`src/rtl/rv32_mem_pkg.sv`:
```
// Shared MEM-stage definitions for the RV32 data path.
// Contents:
//   BE_BYTE / BE_HALF / BE_WORD : lane-0 aligned store/load byte enables
//   sb_entry_t                  : one buffered store (word address, byte offset, data, enables)
//   load_type_t                 : load encodings shared with the data extender
//   align_be()                  : moves a lane-0 byte enable onto the lanes selected by addr[1:0]
package rv32_mem_pkg;

    localparam logic [3:0] BE_BYTE = 4'h1;
    localparam logic [3:0] BE_HALF = 4'h3;
    localparam logic [3:0] BE_WORD = 4'hF;

    typedef struct packed {
        logic [29:0] word_addr;
        logic [1:0]  byte_off;
        logic [31:0] data;
        logic [3:0]  be;
    } sb_entry_t;

    typedef enum logic [2:0] {
        LD_LB  = 3'd0,
        LD_LH  = 3'd1,
        LD_LW  = 3'd2,
        LD_LBU = 3'd4,
        LD_LHU = 3'd5
    } load_type_t;

    // Accesses are naturally aligned, so bits shifted past lane 3 never carry
    // meaning and are dropped.
    function automatic logic [3:0] align_be(input logic [3:0] be, input logic [1:0] off);
        return be << off;
    endfunction

endpackage

```
`src/rtl/sb_match.sv`:
```
// Per-entry overlap detector for the MEM-stage store buffer.
// Ports:
//   entry_valid      in  : entry holds a live store
//   entry_word_addr  in  : entry word address (byte address [31:2])
//   entry_byte_off   in  : entry byte offset (byte address [1:0])
//   entry_be         in  : entry byte enables, lane-0 aligned
//   ld_addr          in  : load byte address
//   ld_be            in  : load byte enables, lane-0 aligned
//   match            out : live entry in the same word sharing at least one byte with the load
//   mask             out : entry byte enables moved onto their real lanes
module sb_match
    import rv32_mem_pkg::*;
(
    input  logic        entry_valid,
    input  logic [29:0] entry_word_addr,
    input  logic [1:0]  entry_byte_off,
    input  logic [3:0]  entry_be,
    input  logic [31:0] ld_addr,
    input  logic [3:0]  ld_be,
    output logic        match,
    output logic [3:0]  mask
);

    logic [3:0] ld_mask;

    assign mask    = align_be(entry_be, entry_byte_off);
    assign ld_mask = align_be(ld_be, ld_addr[1:0]);
    assign match   = entry_valid
                  && (entry_word_addr == ld_addr[31:2])
                  && ((mask & ld_mask) != 4'h0);

endmodule

```
`src/rtl/store_buffer_mem.sv`:
```
// MEM-stage store buffer: a small FIFO of committed stores that drains into the
// single-ported data cache in cycles where no load owns the port. Loads that
// overlap a buffered store stall until the store has drained, or, when built
// with SB_STORE_FWD_EN defined, are served directly from the buffer when every
// requested byte is covered.
// Ports:
//   clk, rst                         : clock, synchronous active-high reset
//   bubbleM, flushM                  : MEM bubble / flush, both suppress the current request
//   st_valid, st_addr, st_data, st_be: incoming store (lane-0 aligned data and enables)
//   ld_valid, ld_addr, ld_be         : incoming load
//   cache_write_en/addr/in_data      : drain port towards the data cache
//   fwd_valid, fwd_data              : forwarded load data (SB_STORE_FWD_EN only, else 0)
//   stall_req                        : stall request to the hazard unit
//   sb_empty, sb_full                : buffer occupancy flags
module store_buffer_mem
    import rv32_mem_pkg::*;
#(
    parameter int DEPTH = 4,
    parameter int PTR_W = $clog2(DEPTH)
) (
    input  logic        clk,
    input  logic        rst,
    input  logic        bubbleM,
    input  logic        flushM,
    input  logic        st_valid,
    input  logic [31:0] st_addr,
    input  logic [31:0] st_data,
    input  logic [3:0]  st_be,
    input  logic        ld_valid,
    input  logic [31:0] ld_addr,
    input  logic [3:0]  ld_be,
    output logic [3:0]  cache_write_en,
    output logic [31:0] cache_addr,
    output logic [31:0] cache_in_data,
    output logic        fwd_valid,
    output logic [31:0] fwd_data,
    output logic        stall_req,
    output logic        sb_empty,
    output logic        sb_full
);

    localparam logic [PTR_W:0] FULL_CNT = (PTR_W + 1)'(DEPTH);

    sb_entry_t        entries_reg [DEPTH];
    logic [DEPTH-1:0] valid_reg;
    logic [PTR_W-1:0] rd_ptr_reg, rd_ptr_next;
    logic [PTR_W-1:0] wr_ptr_reg, wr_ptr_next;
    logic [PTR_W:0]   count_reg, count_next;

    logic [DEPTH-1:0] match_vec;
    logic [3:0]       mask_vec [DEPTH];

    sb_entry_t head;
    logic      req_ok;
    logic      ld_req;
    logic      any_match;
    logic      ld_hazard;
    logic      push;
    logic      drain_en;

    assign sb_empty = (count_reg == '0);
    assign sb_full  = (count_reg == FULL_CNT);
    assign head     = entries_reg[rd_ptr_reg];

    for (genvar gi = 0; gi < DEPTH; gi++) begin : g_match
        sb_match u_match (
            .entry_valid     (valid_reg[gi]),
            .entry_word_addr (entries_reg[gi].word_addr),
            .entry_byte_off  (entries_reg[gi].byte_off),
            .entry_be        (entries_reg[gi].be),
            .ld_addr         (ld_addr),
            .ld_be           (ld_be),
            .match           (match_vec[gi]),
            .mask            (mask_vec[gi])
        );
    end

    assign req_ok    = !bubbleM && !flushM;
    assign ld_req    = ld_valid && req_ok;
    assign any_match = |match_vec;

`ifdef SB_STORE_FWD_EN
    logic [31:0] shifted_data [DEPTH];
    logic [31:0] merged_data;
    logic [3:0]  merged_mask;
    logic [3:0]  ld_mask;
    logic        covered;

    for (genvar gi = 0; gi < DEPTH; gi++) begin : g_shift
        assign shifted_data[gi] = entries_reg[gi].data << {entries_reg[gi].byte_off, 3'b000};
    end

    // Walk from the head (oldest) towards the tail so younger stores
    // overwrite older bytes: the youngest writer of each byte wins.
    always_comb begin
        logic [PTR_W-1:0] idx;
        idx         = '0;
        merged_data = '0;
        merged_mask = '0;
        for (int k = 0; k < DEPTH; k++) begin
            idx = rd_ptr_reg + PTR_W'(k);
            if (match_vec[idx]) begin
                for (int b = 0; b < 4; b++) begin
                    if (mask_vec[idx][b]) begin
                        merged_data[8*b +: 8] = shifted_data[idx][8*b +: 8];
                    end
                end
                merged_mask = merged_mask | mask_vec[idx];
            end
        end
    end

    assign ld_mask   = align_be(ld_be, ld_addr[1:0]);
    assign covered   = ((merged_mask & ld_mask) == ld_mask);
    assign ld_hazard = ld_req && any_match && !covered;
    assign fwd_valid = ld_req && any_match && covered;
    assign fwd_data  = fwd_valid ? (merged_data >> {ld_addr[1:0], 3'b000}) : 32'h0;
`else
    // Byte masks are only consumed by the forwarding merge.
    logic [3:0] unused_mask;
    always_comb begin
        unused_mask = '0;
        for (int k = 0; k < DEPTH; k++) begin
            unused_mask = unused_mask ^ mask_vec[k];
        end
    end

    assign ld_hazard = ld_req && any_match;
    assign fwd_valid = 1'b0;
    assign fwd_data  = 32'h0;
`endif

    assign stall_req = (st_valid && sb_full) || ld_hazard;

    // A stalled load frees the cache port, which is what lets the
    // conflicting store drain and the stall resolve.
    assign drain_en = !sb_empty && (!ld_valid || stall_req);
    assign push     = st_valid && req_ok && !sb_full;

    always_comb begin
        cache_write_en = '0;
        cache_addr     = '0;
        cache_in_data  = '0;
        if (drain_en) begin
            cache_write_en = head.be;
            cache_addr     = {head.word_addr, head.byte_off};
            cache_in_data  = head.data;
        end
    end

    always_comb begin
        rd_ptr_next = rd_ptr_reg;
        wr_ptr_next = wr_ptr_reg;
        count_next  = count_reg;
        if (drain_en) begin
            rd_ptr_next = rd_ptr_reg + 1'b1;
        end
        if (push) begin
            wr_ptr_next = wr_ptr_reg + 1'b1;
        end
        case ({push, drain_en})
            2'b10:   count_next = count_reg + 1'b1;
            2'b01:   count_next = count_reg - 1'b1;
            default: count_next = count_reg;
        endcase
    end

    always_ff @(posedge clk) begin
        if (rst) begin
            rd_ptr_reg <= '0;
            wr_ptr_reg <= '0;
            count_reg  <= '0;
            valid_reg  <= '0;
            for (int i = 0; i < DEPTH; i++) begin
                entries_reg[i] <= '0;
            end
        end else begin
            rd_ptr_reg <= rd_ptr_next;
            wr_ptr_reg <= wr_ptr_next;
            count_reg  <= count_next;
            // Push and pop never target the same slot: that would need the
            // buffer to be both empty and full.
            if (drain_en) begin
                valid_reg[rd_ptr_reg] <= 1'b0;
            end
            if (push) begin
                valid_reg[wr_ptr_reg]   <= 1'b1;
                entries_reg[wr_ptr_reg] <= '{word_addr: st_addr[31:2],
                                             byte_off:  st_addr[1:0],
                                             data:      st_data,
                                             be:        st_be};
            end
        end
    end

endmodule

```
`config.mk`:
```
export PLATFORM = ihp-sg13g2
export DESIGN_NAME = store_buffer_mem
export DESIGN_NICKNAME = d
export VERILOG_FILES = /design/src/rtl/rv32_mem_pkg.sv /design/src/rtl/sb_match.sv /design/src/rtl/store_buffer_mem.sv
export SDC_FILE = /design/constraint.sdc
export NUM_CORES = 1
export LEC_CHECK = 0
export BUFFER_PORTS_ARGS = -buffer_cell sg13g2_buf_2
export CORE_MARGIN = 22
export CORE_UTILIZATION = 59
export DETAILED_ROUTE_END_ITERATION = 10
export PLACE_DENSITY = 0.89
export SLEW_MARGIN = 20
export SYNTH_ARGS = -nofsm -noshare
export SYNTH_HDL_FRONTEND = slang
export SYNTH_SLANG_ARGS = --single-unit
```
`constraint.sdc`:
```
create_clock -name clk -period 3.4 [get_ports clk]
set_input_delay 0.68 -clock clk [delete_from_list [all_inputs] [get_ports clk]]
set_output_delay 0.68 -clock clk [all_outputs]
set_load 0.03 [all_outputs]
```
==> results.toml, run 1 <==
[detailed_routing]
dr.pass1.iters = 5
drt_iter0_drc = 1440
avgRoutedWirePerCell_um = 31.7
viasPerCell = 6.69
routed_wl_um = 77800
dr_wl_metal4_um = 7400
vias = 16400
final_antenna_net_count = 0
route.detailed.drc = 0
dr.max_layer_used = "Metal5"
metal2Wirelength_um = 38100
wl_metal3_um = 31600

[layout]
area_delta_synth_final_pct = 19.2
fin_util = 0.709
largest_reg_flops = 272
num_antenna_cells = 0
final_cells = 2451
fin_nets = 2558
drive_gt1_frac = 0.104

[die]
chipHeight_um = 272
initial_utilization = 0.595
nWellTaps = 0
core_area_um2 = 51700
dieArea_um2 = 74200
num_rows = 60
die_w_um = 272
ioPinCount = 214

[run_status]
status = "finished clean"

[global_routing]
grt_pass1_wl_um = 115000
track_usage = 0.134
gr-total-overflow = 0
grt_max_degree = 9
grt_pass1_vias = 15500
antenna_found_initial = 0

[placed_design]
numPortBuffers = 180
placed_cells = 2383
pre_cts_slack_ns = -0.00678
hpwl_um = 61100
gp_congestion = 0.644

[sta]
fin_crit_ns = 3.36
fin_worst_skew_ns = 0.0186
fin_ws_ns = 0.0406
fanout_violations = 0
min_period_over_period = 0.988
finalSetupTns_ns = 0
max_clock_freq_ghz = 0.298
rsz0062_at_grt = "yes"
hold_violations = 0
slew_headroom = 0.810
worst_pin_slew_ns = 0.477
setup_viol = 0
drv_slew = 0

[power_and_ir_drop]
powerDensity_nw_per_um2 = 242
ir_drop_mv = 9.25
power_uw = 8870
p_leak_uw = 1.15

[clock_network]
htreeDepth = 3
clk_latency_ns = 0.32
cts_tree = "done"
clock-sinks = 285
path_clk_slew_ns = 0.03
cts_buffer_depth = 3
cts-root-buf = "buf_8"
cts-hold-fix-buffers = 0
cts_made_buffers = 45

[worst_hold_path]
min_to = "entries_reg[1][32]"
hp-class = "reg -> reg"
min_from = "entries_reg[1][32]"
hold_depth = 2

[synth]
ys_types = 35
yosys_warnings = 1
yosysTopAreaCellShare = 0.454
syn-cell-area_um2 = 30800
synth_area_leaders = "dfrbpq_1, mux4_1, nand2_1, a21oi_1, nand3_1"
synth_cells = 1912
seq_area_frac_synth = 0.454
ys_seq_elements = 285
avgSynthCellArea_um2 = 16.1
synth_top_area_cell = "dfrbpq_1"

[critical_path]
path_buf_inv = 4
cp_slowest_cell = "nand4_1"
crit_path_max_incr_delay_ns = 0.23
r2r_slack_ns = 1.19
arrival_ns = 2.68
worstRegToRegCells = 11
start_kind = "input port"
r2r_end = "rd_ptr_reg[0]"
rr_startpoint = "entries_reg[1][45]"
worst_ep_required_time_ns = 2.72
crit_family = "simple AND/OR/NAND/NOR gates"
cp.depth = 13
crit_path_max_fanout = 8
critical_path_class = "in -> out"
path_cells = "buf_2 > xnor2_1 > nand4_1 > nor4_2 > nand4_1 > a221oi_1 > nor4_2 > nand2b_2 > a21oi_2 > buf_4 > buf_1 > and2_1 > buf_2"
endpoint_kind = "output port"

[run]
cap_violations = 0
==> cells in the mapped netlist <==
master	instances
a21o_1	7
a21oi_1	283
a21oi_2	1
a221oi_1	13
a22oi_1	9
and2_1	81
and3_1	8
and4_1	6
buf_1	223
buf_2	8
buf_4	6
buf_8	7
dfrbpq_1	285
inv_1	15
mux2_1	10
mux4_1	69
nand2_1	362
nand2b_1	35
nand2b_2	1
nand3_1	229
nand3b_1	3
nand4_1	52
nor2_1	22
nor2b_1	16
nor3_1	6
nor4_1	21
nor4_2	1
o21ai_1	8
or2_1	5
or3_1	2
or4_1	1
tiehi	1
tielo	1
xnor2_1	102
xor2_1	13
==> cell usage in the layout (no fill, tap or decap), types with 16 or more instances in the layout <==
cell type and instances:
a21oi_1 283, and2_1 80, buf_1 221, buf_16 40, buf_2 188, dfrbpq_1 285
mux4_1 69, nand2_1 362, nand2b_1 35, nand3_1 229, nand4_1 52, nor2_1 22
nor2b_1 16, nor4_1 16, tiehi 285, tielo 33, xnor2_1 102
==> tightest hold or removal path, stage by stage (launching register included) <==
cell	delay, ns
dfrbpq_1	0.17
nand2_1	0.04
a21oi_1	0.05
==> where the power goes <==
part           total [µW]  internal (µW)  switching (µW)
Sequential           4630           4590            41.1
Clock                2930           1920            1010
Combinational        1300            729             573
Total                8870           7240            1630
==> cell type report <==
type                    instances  area [µm²]
fillers                      2282       15000
multi-input cells            1366       14800
flip-flops and latches        285       14000
repair buffers                417        3450
tie cells                     318        2310
clock buffers                  50        2050
inverters                      15        81.6
==> worst max path at each step <==
stage | slack, ns | to | startpoint
floorplan | 0.44 | cache_addr[12] | ld_addr[1]
finish | 0.04 | cache_addr[27] | ld_addr[9]
global route | -0.04 | cache_addr[27] | ld_addr[9]
CTS | 0.0007 | cache_addr[25] | ld_addr[23]
detailed placement | -0.007 | cache_addr[25] | ld_addr[0]
global placement | 0.05 | cache_addr[28] | ld_addr[0]
==> cell families after synthesis <==
group	Yosys count	synth area share
simple gates	851	0.236
compound gates	321	0.0985
mux	79	0.0913
flops	285	0.454
xor+xnor	115	0.0542
buf+inv	259	0.0658
other cells	2	0.000472
==> per-stage QoR <==
step | hold WS (ns) | instance area [µm²]
2_1_floorplan | 0.277 | 33100
3_3_place_gp | 0.284 | 34400
3_5_place_dp | 0.290 | 34400
4_1_cts | 0.297 | 36500
5_1_grt | 0.313 | 36700
6_report | 0.297 | 36700
==> per-layer routing <==
metal | vias up | global-route usage
Metal4 | 102 | 0.0151
Metal3 | 1071 | 0.193
Metal5 | - | 0.000748
Metal2 | 7616 | 0.345
Metal1 | 7618 | -
==> timing repair <==
item                       in CTS  in global routing
setup buffers                   0                 18
pin swaps                       1                 25
gates resized for setup         2                 14
setup endpoints to repair      16                 49
No activity file was read; power rests on OpenSTA's default activity.
==> run 2: changes to the inputs <==
--- a/config.mk
+++ b/config.mk
@@ -7,9 +7,9 @@
 export LEC_CHECK = 0
 export BUFFER_PORTS_ARGS = -buffer_cell sg13g2_buf_2
 export CORE_MARGIN = 22
-export CORE_UTILIZATION = 59
+export CORE_UTILIZATION = 50
 export DETAILED_ROUTE_END_ITERATION = 10
-export PLACE_DENSITY = 0.89
+export PLACE_DENSITY = 0.78
 export SLEW_MARGIN = 20
 export SYNTH_ARGS = -nofsm -noshare
 export SYNTH_HDL_FRONTEND = slang
==> run 2 against run 1 <==
Fmax barely moved. Worst setup slack got worse by 0.0030 ns. Largest cell class unchanged. Critical path type unchanged. Highest routed layer unchanged. Total power rose by 0.22%. Core utilization decreased by 11 points. Register-to-register slack is essentially flat. Die area grew 15%. Sequential power barely moved. Global-route usage fell by 1.8 points. Design area is 0.68% lower. First-iteration DRC count fell by 17%. Sequential share of layout area is 0.26 points higher.
==> results.toml, run 2 (same netlist as run 1, synthesis figures left out) <==
[sta]
slew_headroom = 0.814
hold_violations = 0
hold-worst-slack_ns = 0.298
fin_worst_skew_ns = 0.00684
fanout_violations = 0
fin_crit_ns = 3.36
worst_pin_slew_ns = 0.466
finalSetupTns_ns = 0
max_clock_freq_ghz = 0.297
rsz0062_at_grt = "yes"
min_period_over_period = 0.989
setup_viol = 0
drv_slew = 0

[clock_network]
clk_latency_ns = 0.31
clock-sinks = 285
path_clk_slew_ns = 0.02
cts_buffer_depth = 3
htreeDepth = 3
cts_made_buffers = 45
cts_tree = "done"
cts-root-buf = "buf_8"

[critical_path]
worstRegToRegCells = 11
r2r_slack_ns = 1.19
worst_ep_required_time_ns = 2.72
r2r_end = "rd_ptr_reg[0]"
arrival_ns = 2.68
critical_path_class = "in -> out"
crit_path_max_fanout = 8
rr_startpoint = "entries_reg[1][56]"
endpoint_kind = "output port"
start_kind = "input port"

[detailed_routing]
drt_iter0_drc = 1202
viasPerCell = 6.47
vias = 15700
avgRoutedWirePerCell_um = 32.2
routed_wl_um = 78000
dr.pass1.iters = 5
route.detailed.drc = 0
final_antenna_net_count = 0

[worst_hold_path]
min_from = "entries_reg[2][12]"
hp-class = "reg -> reg"
min_to = "entries_reg[2][12]"
hold_depth = 2

[global_routing]
grt_max_degree = 9
track_usage = 0.116
antenna_found_initial = 0
grt_pass1_wl_um = 115000
grt_pass1_vias = 15300
gr-total-overflow = 0

[power_and_ir_drop]
powerDensity_nw_per_um2 = 244
power_uw = 8890
ir_drop_mv = 3.61
p_leak_uw = 1.69

[placed_design]
gp_congestion = 0.612
place_area_um2 = 34300
hpwl_um = 62100
numPortBuffers = 180

[layout]
fin_area_um2 = 36400
num_antenna_cells = 0
largest_reg_flops = 272
drive_gt1_frac = 0.106
final_common_cell = "nand2_1"
area_delta_synth_final_pct = 18.4
fill_cells = 3225
final_cell_mix = "nand2_1, dfrbpq_1, tiehi"
fin_nets = 2529

[die]
chipHeight_um = 292
nWellTaps = 0
dieArea_um2 = 85300
core_area_um2 = 60900
ioPinCount = 214
num_rows = 65
die_w_um = 292
initial_utilization = 0.506

[run_status]
status = "finished clean"

[run]
cap_violations = 0
run 2: layer usage:
| metal | wire [µm] | global-route usage | vias to the layer above |
|---|---|---|---|
| Metal1 | - | - | 7562 |
| Metal2 | 39500 | 0.295 | 7293 |
| Metal3 | 32900 | 0.174 | 757 |
| Metal5 | 408 | 0.000966 | - |
| Metal4 | 5150 | 0.00749 | 49 |
run 2: how the worst max path moves through the flow:
stage | start | end | slack, ns | cells past startpoint
floorplan | ld_addr[1] | cache_addr[12] | 0.44 | 14
global placement | ld_addr[8] | cache_in_data[5] | 0.17 | 13
detailed placement | ld_addr[0] | cache_addr[25] | 0.1 | 14
CTS | ld_addr[0] | cache_addr[31] | 0.08 | 14
global route | ld_addr[23] | cache_addr[31] | -0.05 | 14
finish | ld_addr[20] | cache_addr[31] | 0.04 | 14
run 2: critical path, stage by stage:
cell,delay (ns)
buf_2,0.09
xnor2_1,0.20
nand4_1,0.18
nor4_2,0.18
nand4_1,0.30
a221oi_1,0.18
nor4_2,0.09
nand2b_2,0.14
a21oi_2,0.12
buf_8,0.12
buf_8,0.08
buf_1,0.09
and2_1,0.10
buf_2,0.11
run 2: area by class of cell:
type | count | area [µm²] | share of cell area
Tie cell | 318 | 2310 | 0.0633
Sequential cell | 285 | 14000 | 0.383
Multi-Input combinational cell | 1366 | 14800 | 0.406
Inverter | 15 | 83.5 | 0.00229
Clock buffer | 50 | 2050 | 0.0563
Timing Repair Buffer | 388 | 3240 | 0.0889
run 2: what timing repair did:
action	CTS	global route
setup buffers	0	4
hold buffers	0	0
resized for setup	0	6
setup endpoints to repair	0	51
run 2: power by group:
part | switching [µW] | internal, µW
logic | 575 | 731
registers | 39.6 | 4590
clock network | 1030 | 1920
run 2: per-stage QoR:
step                       util  worst slack (ns)  cells
after floorplan               -             0.441   2228
after global placement    0.564             0.168   2368
after detailed placement  0.564            0.0976   2368
after CTS                 0.598            0.0841   2418
after global routing      0.599           -0.0461   2422
final                     0.599            0.0376   2422
==> run 3: changes to the inputs <==
--- a/config.mk
+++ b/config.mk
@@ -6,10 +6,13 @@
 export NUM_CORES = 1
 export LEC_CHECK = 0
 export BUFFER_PORTS_ARGS = -buffer_cell sg13g2_buf_2
+export CAP_MARGIN = 20
+export CORE_ASPECT_RATIO = 1.2
 export CORE_MARGIN = 22
 export CORE_UTILIZATION = 50
 export DETAILED_ROUTE_END_ITERATION = 10
 export PLACE_DENSITY = 0.78
+export SETUP_SLACK_MARGIN = 0.3
 export SLEW_MARGIN = 20
 export SYNTH_ARGS = -nofsm -noshare
 export SYNTH_HDL_FRONTEND = slang
==> run 3 against run 2 <==
The flow now finishes with violations (negative setup slack). Sequential cell count stayed put. Global-route usage grew 0.68 points. Clock skew up 0.0014 ns. Design area up 6.0%. Via count rose by 4.8%. Total power rose by 1.8%. Clock power about the same. Core utilization rose by 3.8 points. Sequential power about the same. Sequential share of layout area shrank 2.2 points. Largest cell class unchanged. Largest power group unchanged. Highest routed layer unchanged.
==> results.toml, run 3 (same netlist as run 1, synthesis figures left out) <==
[run_status]
status = "finished with violations"
failed_checks = "negative setup slack"

[sta]
rsz0062_at_grt = "yes"
fanout_violations = 0
drv_slew = 0
fin_crit_ns = 3.68
max_clock_freq_ghz = 0.272
finalSetupTns_ns = -5.77
slew_headroom = 0.737
fin_worst_skew_ns = 0.00822
setup_viol = 69
worst_pin_slew_ns = 0.660
fin_ws_ns = -0.283
hold_violations = 0
hold-worst-slack_ns = 0.296
min_period_over_period = 1.08

[global_routing]
grt_max_degree = 9
use_metal3 = 0.175
grt_use_metal4 = 0.0234
grt_pass1_wl_um = 121000
gr-total-overflow = 0
track_usage = 0.123
antenna_found_initial = 0
gr-max-usage-layer = "Metal2"
metal2_usage = 0.310
grt_pass1_vias = 16100

[critical_path]
crit_top_cell = "buf_1"
r2r_slack_ns = -0.12
rr_startpoint = "entries_reg[1][59]"
endpoint_kind = "flop"
crit_path_max_incr_delay_ns = 0.17
critical_path_class = "in -> reg"
worst_ep_required_time_ns = 3.58
crit_start = "ld_addr[23]"
arrival_ns = 3.86
start_kind = "input port"
cp_slowest_cell = "and4_1"
crit_path_max_fanout = 3
worstRegToRegCells = 38

[clock_network]
htreeDepth = 3
clk_latency_ns = 0.32
cts_buffer_depth = 3
cts-root-buf = "buf_8"
cts_tree = "done"
cts_made_buffers = 45
clock-sinks = 285
path_clk_slew_ns = 0.03

[worst_hold_path]
min_from = "entries_reg[1][34]"
hp-class = "reg -> reg"

[layout]
area_delta_synth_final_pct = 25.5
drive_gt1_frac = 0.120
num_antenna_cells = 0
multi_input_area_um2 = 14800
final_cell_mix = "nand2_1, dfrbpq_1, tiehi"
final_common_cell = "nand2_1"
fin_area_um2 = 38600
fill_cells = 3015
regArea_um2 = 14000
fin_nets = 2652
largest_reg_flops = 272

[die]
die_w_um = 270
ioPinCount = 214
core_area_um2 = 60700
num_rows = 71
initial_utilization = 0.507
chipHeight_um = 316
nWellTaps = 0
dieArea_um2 = 85400

[detailed_routing]
routed_wl_um = 82500
avgRoutedWirePerCell_um = 32.4
vias = 16400
drt_iter0_drc = 1336
dr.pass1.iters = 5
route.detailed.drc = 0
viasPerCell = 6.45
final_antenna_net_count = 0

[power_and_ir_drop]
comb_power_share = 0.162
ir_drop_mv = 9.02
p_int_uw = 7360
powerDensity_nw_per_um2 = 234
clockPowerShare = 0.327
p_sw_uw = 1690
power_frac_seq = 0.511
p_leak_uw = 1.61
switching_share = 0.187

[placed_design]
hpwl_um = 63100
gp_congestion = 0.622
place_area_um2 = 34400
pre_cts_slack_ns = -0.0219
numPortBuffers = 180

[run]
cap_violations = 0
## run 3: cell types whose count changed in the layout (fill, tap and decap cells not counted), moves of 7 or more
cell	previous run	this run
and2_2	0	14
and2_1	81	67
buf_2	197	134
buf_1	187	280
buf_16	40	47
buf_8	14	66
buf_4	0	34
## run 3: how the worst min path moves through the flow
stage,to,cells after the start
4_1_cts,entries_reg[1][4],2
3_3_place_gp,entries_reg[0][27],2
3_5_place_dp,entries_reg[1][4],2
6_report,entries_reg[1][34],2
2_1_floorplan,entries_reg[1][10],2
5_1_grt,entries_reg[3][18],2
## run 3: power by group through the flow
stage	sequential (µW)	combinational (µW)	clock, µW
2_1_floorplan	4640	1060	0
3_3_place_gp	4660	1260	0
3_5_place_dp	4660	1280	0
4_1_cts	4620	1370	2950
5_1_grt	4630	1530	3070
6_report	4630	1460	2960
## run 3: critical path: cells and delay by family
| kind | cells | cell delay, ns |
|---|---|---|
| AOI/OAI and AO/OA | 2 | 0.20 |
| buffers and inverters | 31 | 2.33 |
| xor gates and xnor gates | 1 | 0.08 |
| and+or+nand+nor | 5 | 0.58 |
## run 3: final cells by class
cell class	instances	area share
multi-input combinational	1366	0.384
sequential	285	0.362
timing repair buffer	511	0.139
tie	318	0.0598
clock buffer	50	0.0531
inverter	15	0.00216
## run 3: routing by layer
metal	vias to the layer above	wire [µm]
Metal3	899	32600
Metal2	7609	41800
Metal1	7816	-
Metal4	84	7640
Metal5	-	543
## run 3: timing repair
| action | 4_1_cts | 5_1_grt |
|---|---|---|
| pin swaps | 11 | 31 |
| gates resized for setup | 82 | 115 |
| hold buffers | 0 | 0 |
| setup buffers | 88 | 25 |
| hold endpoints to repair | 0 | 0 |
| cloned | 0 | 0 |
| setup endpoints to repair | 68 | 73 |
## run 3: per-stage QoR
| stage | cells | power [µW] | utilization |
|---|---|---|---|
| finish | 2545 | 9050 | 0.636 |
| global route | 2545 | 9230 | 0.636 |
| CTS | 2520 | 8940 | 0.620 |
| detailed placement | 2382 | 5940 | 0.567 |
| global placement | 2382 | 5920 | 0.567 |
| floorplan | 2228 | 5690 | - |
